## config.mk

```make
export PLATFORM = ihp-sg13g2
export DESIGN_NAME = instruction_fetch_flat
export DESIGN_NICKNAME = d
export VERILOG_FILES = /design/src/rtl/cpu_defs.sv /design/src/rtl/instruction_fetch_if.sv /design/src/rtl/if_id_reg.sv /design/src/rtl/instruction_fetch.sv /design/src/flat_wrapper.sv
export SDC_FILE = /design/constraint.sdc
export NUM_CORES = 1
export LEC_CHECK = 0
export BUFFER_PORTS_ARGS = -buffer_cell sg13g2_buf_2
export CAP_MARGIN = 40
export CORE_ASPECT_RATIO = 1.25
export CORE_MARGIN = 35
export CORE_UTILIZATION = 45
export CTS_CLUSTER_SIZE = 5
export DETAILED_ROUTE_END_ITERATION = 16
export PLACE_DENSITY = 0.68
export SKIP_CTS_REPAIR_TIMING = 1
export SKIP_LAST_GASP = 1
export SYNTH_ARGS = -nofsm -noshare
export SYNTH_HDL_FRONTEND = slang
export SYNTH_HIERARCHICAL = 1
export SYNTH_SLANG_ARGS = --single-unit
```

## constraint.sdc

```tcl
create_clock -name clk -period 3.7 [get_ports clk]
set_input_delay 0.37 -clock clk [delete_from_list [all_inputs] [get_ports clk]]
set_output_delay 0.37 -clock clk [all_outputs]
set_load 0.005 [all_outputs]
```

## src/rtl/cpu_defs.sv

```systemverilog
// Shared constants for the pipelined MIPS core: reset/NOP words and the
// next-PC select encoding used by the fetch stage.
package cpu_defs;

  localparam logic [31:0] NOP_INSTR = 32'h0000_0000;
  localparam logic [31:0] RESET_PC  = 32'h0000_0000;

  localparam logic [1:0] SEL_SEQ    = 2'd0;
  localparam logic [1:0] SEL_BRANCH = 2'd1;
  localparam logic [1:0] SEL_JUMP   = 2'd2;
  localparam logic [1:0] SEL_HOLD   = 2'd3;

  // Redirect targets are word-truncated rather than trapped.
  function automatic logic [31:0] word_align(input logic [31:0] addr);
    return addr & ~32'h0000_0003;
  endfunction

endpackage

```

## src/rtl/instruction_fetch_if.sv

```systemverilog
// Instruction memory bus: fetch drives a word index, memory answers
// combinationally in the same cycle.
interface instruction_fetch_if;
  logic [31:0] imem_addr;
  logic [31:0] imem_instr;

  modport master (output imem_addr, input imem_instr);
  modport slave  (input imem_addr, output imem_instr);
endinterface

```

## src/rtl/if_id_reg.sv

```systemverilog
// IF/ID pipeline register: loads, holds on stall, or inserts a bubble on
// flush; reports when a real instruction was accepted.
module if_id_reg #(
  parameter logic [31:0] NOP_INSTR = cpu_defs::NOP_INSTR
) (
  input  logic        clk,
  input  logic        reset,
  input  logic        stall,
  input  logic        flush,
  input  logic [31:0] instr,
  input  logic [31:0] pc_plus4,
  output logic [31:0] ifid_instr,
  output logic [31:0] ifid_pc_plus4,
  output logic        ifid_valid,
  output logic        count_en
);

  logic [31:0] r_instr;
  logic [31:0] r_pc_plus4;
  logic        r_valid;

  // Flush outranks stall so a redirect always squashes the wrong-path word.
  always_ff @(posedge clk) begin
    if (reset) begin
      r_instr    <= NOP_INSTR;
      r_pc_plus4 <= 32'h0000_0000;
      r_valid    <= 1'b0;
    end else if (flush) begin
      r_instr    <= NOP_INSTR;
      r_pc_plus4 <= 32'h0000_0000;
      r_valid    <= 1'b0;
    end else if (!stall) begin
      r_instr    <= instr;
      r_pc_plus4 <= pc_plus4;
      r_valid    <= 1'b1;
    end
  end

  assign count_en      = !reset && !flush && !stall;
  assign ifid_instr    = r_instr;
  assign ifid_pc_plus4 = r_pc_plus4;
  assign ifid_valid    = r_valid;

endmodule

```

## src/rtl/instruction_fetch.sv

```systemverilog
// Fetch stage: PC register, next-PC selection (branch > jump > stall > +4),
// instruction memory addressing and the IF/ID register.
module instruction_fetch #(
  parameter logic [31:0] RESET_PC  = cpu_defs::RESET_PC,
  parameter logic [31:0] NOP_INSTR = cpu_defs::NOP_INSTR
) (
  input  logic                       clk,
  input  logic                       reset,
  input  logic                       stall,
  input  logic                       branch_taken,
  input  logic [31:0]                branch_target,
  input  logic                       jump,
  input  logic [31:0]                jump_target,
  instruction_fetch_if.master        imem,
  output logic [31:0]                pc,
  output logic [31:0]                ifid_instr,
  output logic [31:0]                ifid_pc_plus4,
  output logic                       ifid_valid,
  output logic [31:0]                fetch_count
);
  import cpu_defs::*;

  logic [31:0] r_pc;
  logic [31:0] r_fetch_count;
  logic [31:0] w_pc_plus4;
  logic [31:0] w_pc_next;
  logic [1:0]  w_sel;
  logic        w_flush;
  logic        w_count_en;

  assign w_pc_plus4 = r_pc + 32'd4;
  assign w_flush    = branch_taken | jump;

  // Branch is the older instruction, so it beats a same-cycle jump.
  always_comb begin
    w_sel = SEL_SEQ;
    if (branch_taken)
      w_sel = SEL_BRANCH;
    else if (jump)
      w_sel = SEL_JUMP;
    else if (stall)
      w_sel = SEL_HOLD;
  end

  always_comb begin
    w_pc_next = w_pc_plus4;
    case (w_sel)
      SEL_BRANCH: w_pc_next = word_align(branch_target);
      SEL_JUMP:   w_pc_next = word_align(jump_target);
      SEL_HOLD:   w_pc_next = r_pc;
      default:    w_pc_next = w_pc_plus4;
    endcase
  end

  always_ff @(posedge clk) begin
    if (reset)
      r_pc <= RESET_PC;
    else
      r_pc <= w_pc_next;
  end

  always_ff @(posedge clk) begin
    if (reset)
      r_fetch_count <= 32'h0000_0000;
    else if (w_count_en)
      r_fetch_count <= r_fetch_count + 32'd1;
  end

  if_id_reg #(
    .NOP_INSTR(NOP_INSTR)
  ) u_if_id_reg (
    .clk          (clk),
    .reset        (reset),
    .stall        (stall),
    .flush        (w_flush),
    .instr        (imem.imem_instr),
    .pc_plus4     (w_pc_plus4),
    .ifid_instr   (ifid_instr),
    .ifid_pc_plus4(ifid_pc_plus4),
    .ifid_valid   (ifid_valid),
    .count_en     (w_count_en)
  );

  assign imem.imem_addr = {2'b00, r_pc[31:2]};
  assign pc             = r_pc;
  assign fetch_count    = r_fetch_count;

endmodule

```

## src/flat_wrapper.sv

```systemverilog
// flat-port wrapper written by rule: the top's interface ports become plain ports
module instruction_fetch_flat import cpu_defs::*;
#(
  parameter logic [31:0] RESET_PC  = cpu_defs::RESET_PC,
  parameter logic [31:0] NOP_INSTR = cpu_defs::NOP_INSTR
)
  (clk, reset, stall, branch_taken, branch_target, jump, jump_target, pc, ifid_instr, ifid_pc_plus4, ifid_valid, fetch_count, imem_imem_addr, imem_imem_instr);
  instruction_fetch_if imem_i ();
  input  logic clk;
  input  logic reset;
  input  logic stall;
  input  logic branch_taken;
  input  logic [31:0] branch_target;
  input  logic jump;
  input  logic [31:0] jump_target;
  output logic [31:0] pc;
  output logic [31:0] ifid_instr;
  output logic [31:0] ifid_pc_plus4;
  output logic ifid_valid;
  output logic [31:0] fetch_count;
  output wire logic [$bits(imem_i.imem_addr)-1:0] imem_imem_addr;
  input wire logic [$bits(imem_i.imem_instr)-1:0] imem_imem_instr;
  assign imem_imem_addr = imem_i.imem_addr;
  assign imem_i.imem_instr = imem_imem_instr;
  instruction_fetch #(.RESET_PC(RESET_PC), .NOP_INSTR(NOP_INSTR)) u_core (.clk(clk), .reset(reset), .stall(stall), .branch_taken(branch_taken), .branch_target(branch_target), .jump(jump), .jump_target(jump_target), .imem(imem_i), .pc(pc), .ifid_instr(ifid_instr), .ifid_pc_plus4(ifid_pc_plus4), .ifid_valid(ifid_valid), .fetch_count(fetch_count));
endmodule
```

# Word level (Yosys, flattened, before mapping)
# Cells that the tools add are included.
# classes
addsub	2
eq_ne	3
muxes	4
bitwise	1
n_reduce_logical	6
# op_table
cell	count
32-bit one-hot mux with 3 select lines	1
32-bit by 1-bit adder with 32-bit output (second input constant)	1
32-bit by 3-bit adder with 32-bit output (second input constant)	1
2-bit 2-to-1 mux	3
2-bit equality test (second input constant)	2
1-bit logical NOT	3
2-bit by 1-bit equality test with 1-bit output (second input constant)	1
1-bit logical AND	2
2-bit OR reduction	1
1-bit bitwise OR	1
# word_totals
register_bits	129
input_bits	101
output_inout_bits	161
word_cells	21

# Logic depth before layout (Yosys ltp)
# Gate-level depths: netlist of the first run.
# logic_depth
ltp_word	5
mapped_depth	16
mapped_depth_nobuf	9

# Hierarchy
# The synthesis of the first run kept the hierarchy.
# by_module_without_submodules
mod	instances	cells_each	area_each_um2	seq_area_each_um2
instruction_fetch	1	590	8333.4	3037.3
if_id_reg	1	284	5461.3	3184.3

# Least setup slack after synthesis of the first run
# No wires, ideal clock.
# synth_path
path_kind	input port to flip-flop
start	input jump
end	register u_core.r_fetch_count[13] (netlist: u_core/fetch_count[13])
setup_ns	0.122
arrival_time_ns	2.112
required_time_ns	3.578
slack_ns	1.465
cell_stages	14
path_buffers	5
cell_sequence	buf_1 -> nor2_2 -> inv_1 -> buf_1 -> or2_1 -> buf_4 -> buf_2 -> nor2_1 -> nand4_1 -> buf_1 -> nor4_1 -> nand4_1 -> xor2_1 -> nor2_1
# synth_between
elab_chain_cells	4
# synth_lines
item	line_no	text
start, declared	flat_wrapper.sv:14	input logic jump;
1-bit bitwise OR	instruction_fetch.sv:32	assign w_flush = branch_taken | jump;
named net u_core.w_flush	instruction_fetch.sv:28	logic w_flush;
1-bit logical NOT	if_id_reg.sv:39	assign count_en = !reset && !flush && !stall;
1-bit logical AND (2 in a row)	if_id_reg.sv:39	
named net u_core.w_count_en	instruction_fetch.sv:29	logic w_count_en;
end signal, assigned	instruction_fetch.sv:66	r_fetch_count <= r_fetch_count + 32'd1;
end, declared	instruction_fetch.sv:24	logic [31:0] r_fetch_count;
# The timed path passes the listed nets, and every way through them passes these cells.
# A chain may end at the register's enable or synchronous reset.

# Final worst setup path of the first run
# layout_path
start	input jump
end	register u_core.r_fetch_count[23] (netlist: u_core/fetch_count[23])
# layout_between
elab_chain_cells	4
# layout_lines
item	line_no
1-bit bitwise OR	instruction_fetch.sv:32
1-bit logical NOT	if_id_reg.sv:39
1-bit logical AND (2 in a row)	if_id_reg.sv:39
named net u_core.w_count_en	instruction_fetch.sv:29
# The timed path passes the listed nets, and every way through them passes these cells.

==> run metrics, run 1 <==
Total GRT Usage=7.95%; CP startpoint kind=input pin; setup_tns=0 ns; Max clock buf depth=3; Compound-Gate Fraction of Synth Area=about 14%; Max Cap Violations=0; Final Cycle Share=a little over three fifths; Area Overhead vs Synth=29.6%; CTS Sinks=127; # nets final=1378; Clk Latency, worst-skew pair=0.37 ns; r2r worst-path depth=6; core area=30200 sq um; relative slew slack=80.3%; r2r endpoint=u_core/fetch_count[23]$_SDFFE_PP0P_; width of the chip=227 um; # fillers=around 1700; drc violations=0; Hold EP=u_core/pc[9]$_SDFFE_PP0N_; Cells after Synth=approximately 870; Synth cell types=38; PnR Total Power=4.01 mW; main combinational cell family by area after synthesis=simple AND/OR/NAND/NOR gates; clk_skew=0.00648 ns; Final Hold Fails=0; post-place instance area=16400 sq um; max frequency=428 MHz; Detail Route Antenna Nets=0; crit-path max FO=8; I/O pin cnt=between 200 and 300; post-synthesis sequential area ratio=45.1%; n_taps=0; Die Area=60200 sq um; Ys Warns=5; Placer Congestion=0.576; clock-pin slew on the worst setup and hold paths=approximately 0.030 ns; Hold WC Path Type=input pin to flip-flop; Leak Pwr=873 nW; TritonCTS clock tree=done; Worst Hold Launch=branch_target[9]; post-DP HPWL=between 30000 and 40000 um; pin count of the biggest net entering global routing=17; run status=finished with violations; Reg-to-Reg Start=u_core/fetch_count[0]$_SDFFE_PP0P_; fin crit period=2.34 ns; largest area contributor in the netlist=dfrbpq_1; area of the mapped netlist=~14000 sq um; top-count cell post-synth=dfrbpq_1; Mapped Avg Cell Area=15.8 sq um; CTS Root Cell=buf_8; Pre-antenna DRT Iters=5; Port-buffer cells=between 200 and 300; number of diodes=0; unrepaired setup endpoints after global routing=false; DRT iter0 DRCs=369; initial antenna violation count=0; Simple-Gate Fraction of Synth Area=23.9%; Hold Path Stages=3; total count of max-transition violations in the final report=0; Remaining Overflow, GRT=0; vias in the first global route=6975; starting density of the core=a little under half; Crit Path Category=input pin to flip-flop; Post-synth top cells=dfrbpq_1 (127), nand2_1 (98), nand2b_1 (72), a21oi_1 (71), buf_1 (63); failing checks=fanout limit; maximum VDD drop=0.00276 V; Cell Pwr Density=225 nW/um^2; Post-Route WL=37300 um; first-pass GRT wire length=52500 um; multi-input logic area=6220 sq um; clock buffer count from CTS=49; xor/xnor share of the synthesized area=5.58%; Critical Path AT=2.58 ns; mux cell area share after synthesis=1.32%; worst slew pin tran=0.493 ns; pins over their fanout limit=1; Synth top area share=45.1%; Yosys reg bits=127; Synth area leaders=dfrbpq_1 (45%), nand2_1 (5.2%), nand2b_1 (4.7%), a21oi_1 (4.7%), a21oi_2 (4.2%); Via density=5.50; worst setup path start=jump; DIE HEIGHT=266 um; H-tree Lvls=5; Final Cell Area=17900 sq um; vias=7013; Rows=51; FF/Latch Area=approximately 6200 sq um; Worst Path Required=3.94 ns; Main synth FF type=dfrbpq_1; final setup vio count=0; flop2flop setup slack=about 1.9 ns; Critical Path End Type=flip-flop; fraction of layout cells with a size suffix above 1=between 20 and 30%; Wirelength per Cell=29.2 um
-- stage by stage --
stage / std cells / setup WS, ns / hold slack, ns / utilization, %
floorplan: 1004 / 1.47 / 0.276 / -
global placement: 1226 / 1.06 / 0.283 / 54.3
detailed placement: 1226 / 1.03 / 0.293 / 54.3
CTS: 1276 / 1.41 / 0.160 / 59.3
global route: 1276 / 1.19 / 0.163 / 59.3
finish: 1276 / 1.36 / 0.181 / 59.3
-- where the power goes --
group	internal [mW]	switching (mW)	total [mW]
clock network	1.28	0.526	1.81
registers	1.90	0.0294	1.93
logic	0.123	0.152	0.275
-- worst max-delay path by stage --
stage,slack [ns],endpoint
finish,1.36,u_core/fetch_count[23]$_SDFFE_PP0P_
detailed placement,1.03,u_core/fetch_count[25]$_SDFFE_PP0P_
global placement,1.06,u_core/fetch_count[25]$_SDFFE_PP0P_
floorplan,1.47,u_core/fetch_count[13]$_SDFFE_PP0P_
global route,1.19,u_core/fetch_count[23]$_SDFFE_PP0P_
CTS,1.41,u_core/fetch_count[24]$_SDFFE_PP0P_
-- critical path: stages --
cell and delay, ns:
buf_2 0.09, nor2_2 0.09, inv_1 0.13, or2_1 0.24
nor2_1 0.19, nand4_1 0.34, nor2_1 0.27, buf_1 0.21
nand4_1 0.35, or3_1 0.22, a21oi_1 0.07
-- cell type report --
type                            instances  share of cell area [%]
Inverter                               32                   0.974
Sequential cell                       127                    34.8
Multi-Input combinational cell        612                    34.8
Timing Repair Buffer                  322                    15.6
Clock buffer                           49                    8.41
Tie cell                              133                    5.40
Clock inverter                          1                  0.0304
-- sequential cells by signal, summed over array words and instances (netlist names) --
register / count
u_core/fetch_count: 32
u_core/pc: 30
u_core/u_if_id_reg/ifid_instr: 32
u_core/u_if_id_reg/ifid_pc_plus4: 32
u_core/u_if_id_reg/ifid_valid: 1
-- cell usage in the layout, fill, tap and decap left out, drive strengths merged --
| cell type | instances |
|---|---|
| or4 | 2 |
| mux2 | 10 |
| nor2 | 63 |
| inv | 33 |
| a21oi | 111 |
| dfrbpq | 127 |
| a21o | 6 |
| tielo | 6 |
| xor2 | 24 |
| a22oi | 5 |
| buf | 371 |
| nand3 | 16 |
| nand2 | 99 |
| and2 | 11 |
| o21ai | 50 |
| nand4 | 24 |
| and4 | 7 |
| a221oi | 11 |
| or3 | 10 |
| nand2b | 72 |
| or2 | 9 |
| tiehi | 127 |
| nor4 | 17 |
| nor3 | 26 |
| xnor2 | 29 |
| nor2b | 10 |
-- kinds of logic after synthesis --
group,count (synthesis)
AND/OR/NAND/NOR,366
AO/OA/AOI/OAI,183
multiplexers,10
XOR/XNOR,53
other,3
buffers and inverters,132
flip-flops,127
-- layer usage --
metal,GRT usage [%],wire [um]
Metal5,0,0
Metal4,0,677
Metal3,13.6,17900
Metal2,18.7,18700
(Power assumes the default switching activity.)
==> run 2: changes to the inputs <==
PLACE_DENSITY = 0.71   (was 0.68)
clock period = 2.1 ns   (was 3.7 ns; I/O delays follow)
==> run 2 against run 1 <==
Effect of this change: the flow still finishes with violations (fanout limit); final area grew 0.38%; worst hold slack worse by 0.16 ns; sequential cell count did not move; die area did not move; total power increased by 76%; critical path type unchanged; setup slack got worse by 0.97 ns; non-clock buffer count rose by 8.
==> run metrics, run 2 (synthesis gave the netlist of run 1 again) <==
Total GRT Usage=8.10% (+0.15 points); first-pass GRT wire length=53900 um (+2.6%); initial antenna violation count=0 (unchanged); pins over their fanout limit=1 (unchanged); width of the chip=227 um (unchanged); clock buffer count from CTS=49 (unchanged); DIE HEIGHT=266 um (unchanged); vias=7151 (+2.0%); n_taps=0 (unchanged); Max Cap Violations=0 (unchanged); run status=finished with violations; Area Overhead vs Synth=30.1%; PnR Total Power=7.07 mW (+76%); Cell Pwr Density=394 nW/um^2 (+76%); grt Metal4 use=0.123% (+0.12 points); Worst Hold Launch=branch_target[6]; maximum VDD drop=0.00589 V (+110%); fin crit period=~1.7 ns; max frequency=588 MHz; core area=30200 sq um (unchanged); Wirelength per Cell=29.4 um (+0.67%); relative slew slack=83.2% (+2.9 points); CTS Root Cell=buf_8; most common cell after layout, fill and taps aside=buf_2; worst slew pin tran=0.421 ns (-0.0723 ns); number of diodes=0 (unchanged); post-DP HPWL=31100 um (+0.47%); Port-buffer cells=253 (unchanged); Critical Path End Type=flip-flop; crit-path max FO=8 (unchanged); CTS Sinks=127 (unchanged); Max clock buf depth=3 (unchanged); total count of max-transition violations in the final report=0 (unchanged); setup_tns=0 ns (unchanged); unrepaired setup endpoints after global routing=false; I/O pin cnt=262 (unchanged); vias in the first global route=7186 (+3.0%); Final Hold Fails=0 (unchanged); Die Area=60200 sq um (unchanged); Leak Pwr=869 nW (-0.50%); Metal2 usage=18.9% (+0.17 points); Post-Route WL=37800 um (+1.3%); Critical Path AT=1.94 ns (-0.64 ns); Metal3 Use GR=13.9% (+0.32 points); clock-pin slew on the worst setup and hold paths=0.03 ns (about the same); failing checks=fanout limit; DRT iter0 DRCs=476 (+29%); Pre-antenna DRT Iters=4 (-1); multi-input logic area=6220 sq um (unchanged); Via density=5.57 (+1.3%); final setup vio count=0 (unchanged); FF/Latch Area=6220 sq um (unchanged); commonest cells after routing, fill and taps aside=buf_2 (253), dfrbpq_1 (127), tiehi (127); # nets final=1386 (+0.58%); Worst Path Required=2.34 ns (-1.60 ns); most used routing layer=Metal2; starting density of the core=45.7% (unchanged); Reg-to-Reg Start=u_core/pc[7]$_SDFFE_PP0N_; Final Cell Area=17900 sq um (+0.38%); drc violations=0 (unchanged); Final Cycle Share=approximately four fifths; # fillers=1649 (-1.1%); Detail Route Antenna Nets=0 (unchanged); Rows=51 (unchanged); Remaining Overflow, GRT=0 (unchanged); clk_skew=0.00580 ns (-0.000676 ns); Hold WC Path Type=input pin to flip-flop; Crit Path Category=input pin to flip-flop; H-tree Lvls=5 (unchanged); Clk Latency, worst-skew pair=0.37 ns (about the same); pin count of the biggest net entering global routing=17 (unchanged); Placer Congestion=0.576 (about the same); post-place instance area=16400 sq um (+0.31%); worst setup path start=jump; CP startpoint kind=input pin; fraction of layout cells with a size suffix above 1=28.2% (-0.18 points); TritonCTS clock tree=done
run 2: cell types whose count changed in the layout (fill, tap and decap cells not counted), sizes merged:
| cell | before | now |
|---|---|---|
| buf | 371 | 378 |
| dlygate4sd3 | 0 | 1 |
run 2: critical path, stage by stage:
cell and delay, ns:
buf_2 0.11, nor2_2 0.12, inv_1 0.06, or2_1 0.11, nor2_1 0.15, nand4_1 0.32
nor2_1 0.17, buf_1 0.22, nand4_1 0.22, or3_1 0.18, a21oi_1 0.07
run 2: path summary, 6_finish.rpt:
path,endpoint,slack [ns],cells after the start
setup / recovery,u_core/fetch_count[31]$_SDFFE_PP0P_,0.40,11
hold / removal,u_core/pc[6]$_SDFFE_PP0N_,0.02,3
setup reg to reg,u_core/u_if_id_reg/ifid_pc_plus4[21]$_SDFFE_PP0N_,0.40,6
hold reg to reg,u_core/u_if_id_reg/ifid_pc_plus4[4]$_SDFFE_PP0N_,0.30,2
run 2: final cells by class:
class                   count  area share (%)
clock buffers              49            8.38
clock inverters             1          0.0303
tie cells                 133            5.38
multi-input cells         612            34.6
flip-flops and latches    127            34.7
repair buffers            330            16.0
inverters                  32           0.970
run 2: per-layer routing:
layer	part of all wire (%)	routed length, um	vias to the layer above
Metal1	-	-	3708
Metal3	48	18200	177
Metal4	3.2	1210	0
Metal5	0	0	-
Metal2	49	18400	3266
run 2: where the power goes:
| group | total, mW | switching, mW | internal, mW |
|---|---|---|---|
| clock | 3.18 | 0.924 | 2.25 |
| combinational | 0.488 | 0.269 | 0.218 |
| sequential | 3.41 | 0.0537 | 3.35 |
run 2: per-stage QoR:
stage	instances	setup slack (ns)	util, %	hold WS, ns
after CTS	1283	0.416	59.4	0.00253
after floorplan	1004	0.0253	-	0.276
after detailed placement	1233	0.0249	54.4	0.293
after global placement	1233	0.0734	54.4	0.284
after global routing	1284	0.275	59.5	0.00379
final	1284	0.398	59.5	0.0246
==> run 3: changes to the inputs <==
ABC_AREA = 1   (was default)
PLACE_DENSITY = 0.69   (was 0.71)
clock period = 1.6 ns   (was 2.1 ns; I/O delays follow)
==> run 3 against run 2 <==
Effect of this change: the flow finishes with violations (fanout limit, setup timing); final cell count grew 13%; critical path depth increased by 15; non-clock buffer count increased by 101; worst hold slack got worse by 0.0035 ns; count of clock-buffer cells in the layout up 2; final area grew 2.5%; register-to-register slack worse by 1.3 ns; highest routed layer unchanged.
==> run metrics, run 3 <==
Metal2 WL=18600 um (+1.4%); worst setup path start=u_core/pc[3]$_SDFFE_PP0N_; Final Hold Fails=0 (unchanged); Clk Latency, worst-skew pair=0.36 ns (about the same); starting density of the core=46.1% (+0.36 points); setup_tns=-22.53 ns (-22.53 ns); Reg-to-Reg Start=u_core/pc[3]$_SDFFE_PP0N_; core area=28000 sq um (-7.2%); mux cell area share after synthesis=0% (-1.3 points); post-route setup slack=-0.885 ns (-1.28 ns); Die Area=57400 sq um (-4.6%); Compound-Gate Fraction of Synth Area=7.25% (-7.0 points); r2r worst-path depth=26 (+20); most common cell after layout, fill and taps aside=buf_2; Synth top area share=48.2% (+3.1 points); drc violations=0 (unchanged); Setup WS pre-CTS=-1.13 ns (-1.15 ns); DRT iter0 DRCs=350 (-26%); vias=7042 (-1.5%); Worst Hold Launch=imem_imem_instr[2]; Cell Pwr Density=507 nW/um^2 (+29%); Detail Route Antenna Nets=0 (unchanged); Worst Path Required=1.84 ns (-0.50 ns); Critical Path AT=2.73 ns (+0.79 ns); failing checks=fanout limit, setup timing; main combinational cell family by area after synthesis=simple AND/OR/NAND/NOR gates; worst slew pin tran=0.363 ns (-0.0574 ns); pin count of the biggest net entering global routing=17 (unchanged); maximum VDD drop=0.00876 V (+49%); total count of max-transition violations in the final report=0 (unchanged); run status=finished with violations; Simple-Gate Fraction of Synth Area=26.8% (+2.9 points); TritonCTS clock tree=done; commonest cells after routing, fill and taps aside=buf_2 (266), nand2_1 (236), inv_1 (175); CP startpoint kind=flip-flop; fin crit period=2.48 ns; fraction of layout cells with a size suffix above 1=27.1% (-1.1 points); max frequency=between 400 and 500 MHz; Hold WC Path Type=input pin to flip-flop; n_taps=0 (unchanged); Post-synth top cells=nand2_1 (243), inv_1 (184), dfrbpq_1 (127), nor2b_1 (67), buf_1 (57); Synth cell types=28 (-26%); DIE HEIGHT=259 um (-2.4%); Cells after Synth=920 (+5.3%); Placer Congestion=0.581 (+1.0%); Rows=49 (-3.9%); initial antenna violation count=0 (unchanged); post-DP HPWL=29200 um (-6.2%); unrepaired setup endpoints after global routing=true; CTS Sinks=127 (unchanged); Mapped Avg Cell Area=14.0 sq um (-11%); crit-path max FO=5 (-3); Area Overhead vs Synth=42.5%; r2r endpoint=u_core/u_if_id_reg/ifid_pc_plus4[27]$_SDFFE_PP0N_; clk_skew=0.00442 ns (-0.00138 ns); Hold EP=u_core/u_if_id_reg/ifid_instr[2]$_SDFFE_PP0N_; relative slew slack=85.5% (+2.3 points); Final Cycle Share=155%; Final Util=65.7% (+6.2 points); Synth area leaders=dfrbpq_1 (48%), nand2_1 (14%), inv_1 (7.8%), a221oi_1 (5.6%), nor2b_1 (4.7%); Max clock buf depth=3 (unchanged); number of diodes=0 (unchanged); post-synthesis sequential area ratio=48.2% (+3.1 points); I/O pin cnt=262 (unchanged); # nets final=1555 (+12%); Main synth FF type=dfrbpq_1; top-count cell post-synth=nand2_1; clock-pin slew on the worst setup and hold paths=0.02 ns (about the same); largest area contributor in the netlist=dfrbpq_1; area of the mapped netlist=12900 sq um (-6.4%); Max Cap Violations=0 (unchanged); Total GRT Usage=7.92% (-0.19 points); Leak Pwr=710 nW (-18%); vias in the first global route=6951 (-3.3%); xor/xnor share of the synthesized area=2.92% (-2.7 points); clock buffer count from CTS=49 (unchanged); Post-Route WL=35300 um (-6.6%); first-pass GRT wire length=50700 um (-6.0%); Remaining Overflow, GRT=0 (unchanged); PnR Total Power=9.33 mW (+32%); Via density=4.84 (-13%); Critical Path End Type=flip-flop; CTS Root Cell=buf_8; Metal3 WL post-DR=15700 um (-14%); # fillers=1489 (-9.7%); final setup vio count=46 (+46); flop2flop setup slack=-0.88 ns (-1.28 ns); width of the chip=221 um (-2.3%); DR WL Metal4=954 um (-21%); Pre-antenna DRT Iters=4 (unchanged); Ys Warns=5 (unchanged); Worst Hold Slack=0.0211 ns (-0.00354 ns); H-tree Lvls=5 (unchanged); Hold Path Stages=4 (+1); Crit Path Category=flip-flop to flip-flop; pins over their fanout limit=1 (unchanged); Yosys reg bits=127 (unchanged); Wirelength per Cell=24.2 um (-18%); Port-buffer cells=253 (unchanged)
[run 3: report_power, final]
part	internal [mW]	switching, mW
combinational	0.323	0.373
sequential	4.42	0.0434
clock	2.97	1.19
[run 3: per-stage QoR]
step | cells | instance area, sq um
6_report | 1455 | 18400
2_1_floorplan | 1050 | 13900
3_5_place_dp | 1373 | 16400
3_3_place_gp | 1373 | 16400
4_1_cts | 1425 | 18000
5_1_grt | 1455 | 18400
[run 3: cells by family (layout without fill, tap and decap cells)]
kind of cell	count (synthesis)	count (layout)
simple gates	427	427
xor+xnor	26	26
other cells	3	133
buf+inv	264	669
flops	127	127
compound gates	73	73
[run 3: layout make-up]
type	instances	area (sq um)	area share [%]
Sequential cell	127	6230	33.8
Multi-Input combinational cell	526	4910	26.7
Timing Repair Buffer	431	3720	20.2
Clock buffer	51	1520	8.25
Inverter	186	1060	5.74
Tie cell	133	965	5.25
Clock inverter	1	5.44	0.0296
[run 3: worst max-delay path: stages (launching register included)]
cell      delay, ns
dfrbpq_2       0.19
nand2_2        0.06
nor2_2         0.07
nand2_2        0.07
nor2_2         0.07
nand2_2        0.06
nor2_2         0.07
nand2_2        0.06
nor2_2         0.07
nand2_2        0.07
nor2_2         0.09
nand2_2        0.08
nor2_2         0.07
nand2_2        0.07
nor2_2         0.08
nand3_1        0.15
nor2_2         0.10
nand3_1        0.11
nor2_2         0.08
nand3_1        0.11
nor2_2         0.14
buf_2          0.11
buf_1          0.07
xor2_1         0.12
inv_1          0.05
nand2_1        0.03
nor2b_1        0.09
[run 3: worst max-delay path by stage]
| stage | slack, ns | cells past startpoint | to |
|---|---|---|---|
| 2_1_floorplan | -1.35 | 23 | u_core/fetch_count[31]$_SDFFE_PP0P_ |
| 3_3_place_gp | -1.02 | 21 | u_core/fetch_count[31]$_SDFFE_PP0P_ |
| 3_5_place_dp | -1.13 | 21 | u_core/fetch_count[31]$_SDFFE_PP0P_ |
| 4_1_cts | -0.86 | 26 | u_core/u_if_id_reg/ifid_pc_plus4[28]$_SDFFE_PP0N_ |
| 5_1_grt | -1.13 | 26 | u_core/u_if_id_reg/ifid_pc_plus4[30]$_SDFFE_PP0N_ |
| 6_report | -0.88 | 26 | u_core/u_if_id_reg/ifid_pc_plus4[27]$_SDFFE_PP0N_ |
[run 3: routing by layer]
metal   GRT usage (%)  vias up  part of all wire, %
Metal3           12.7      137                   44
Metal2           19.4     3093                   53
Metal1              -     3812                    -
Metal5              0        -                    0
Metal4         0.0886        0                  2.7
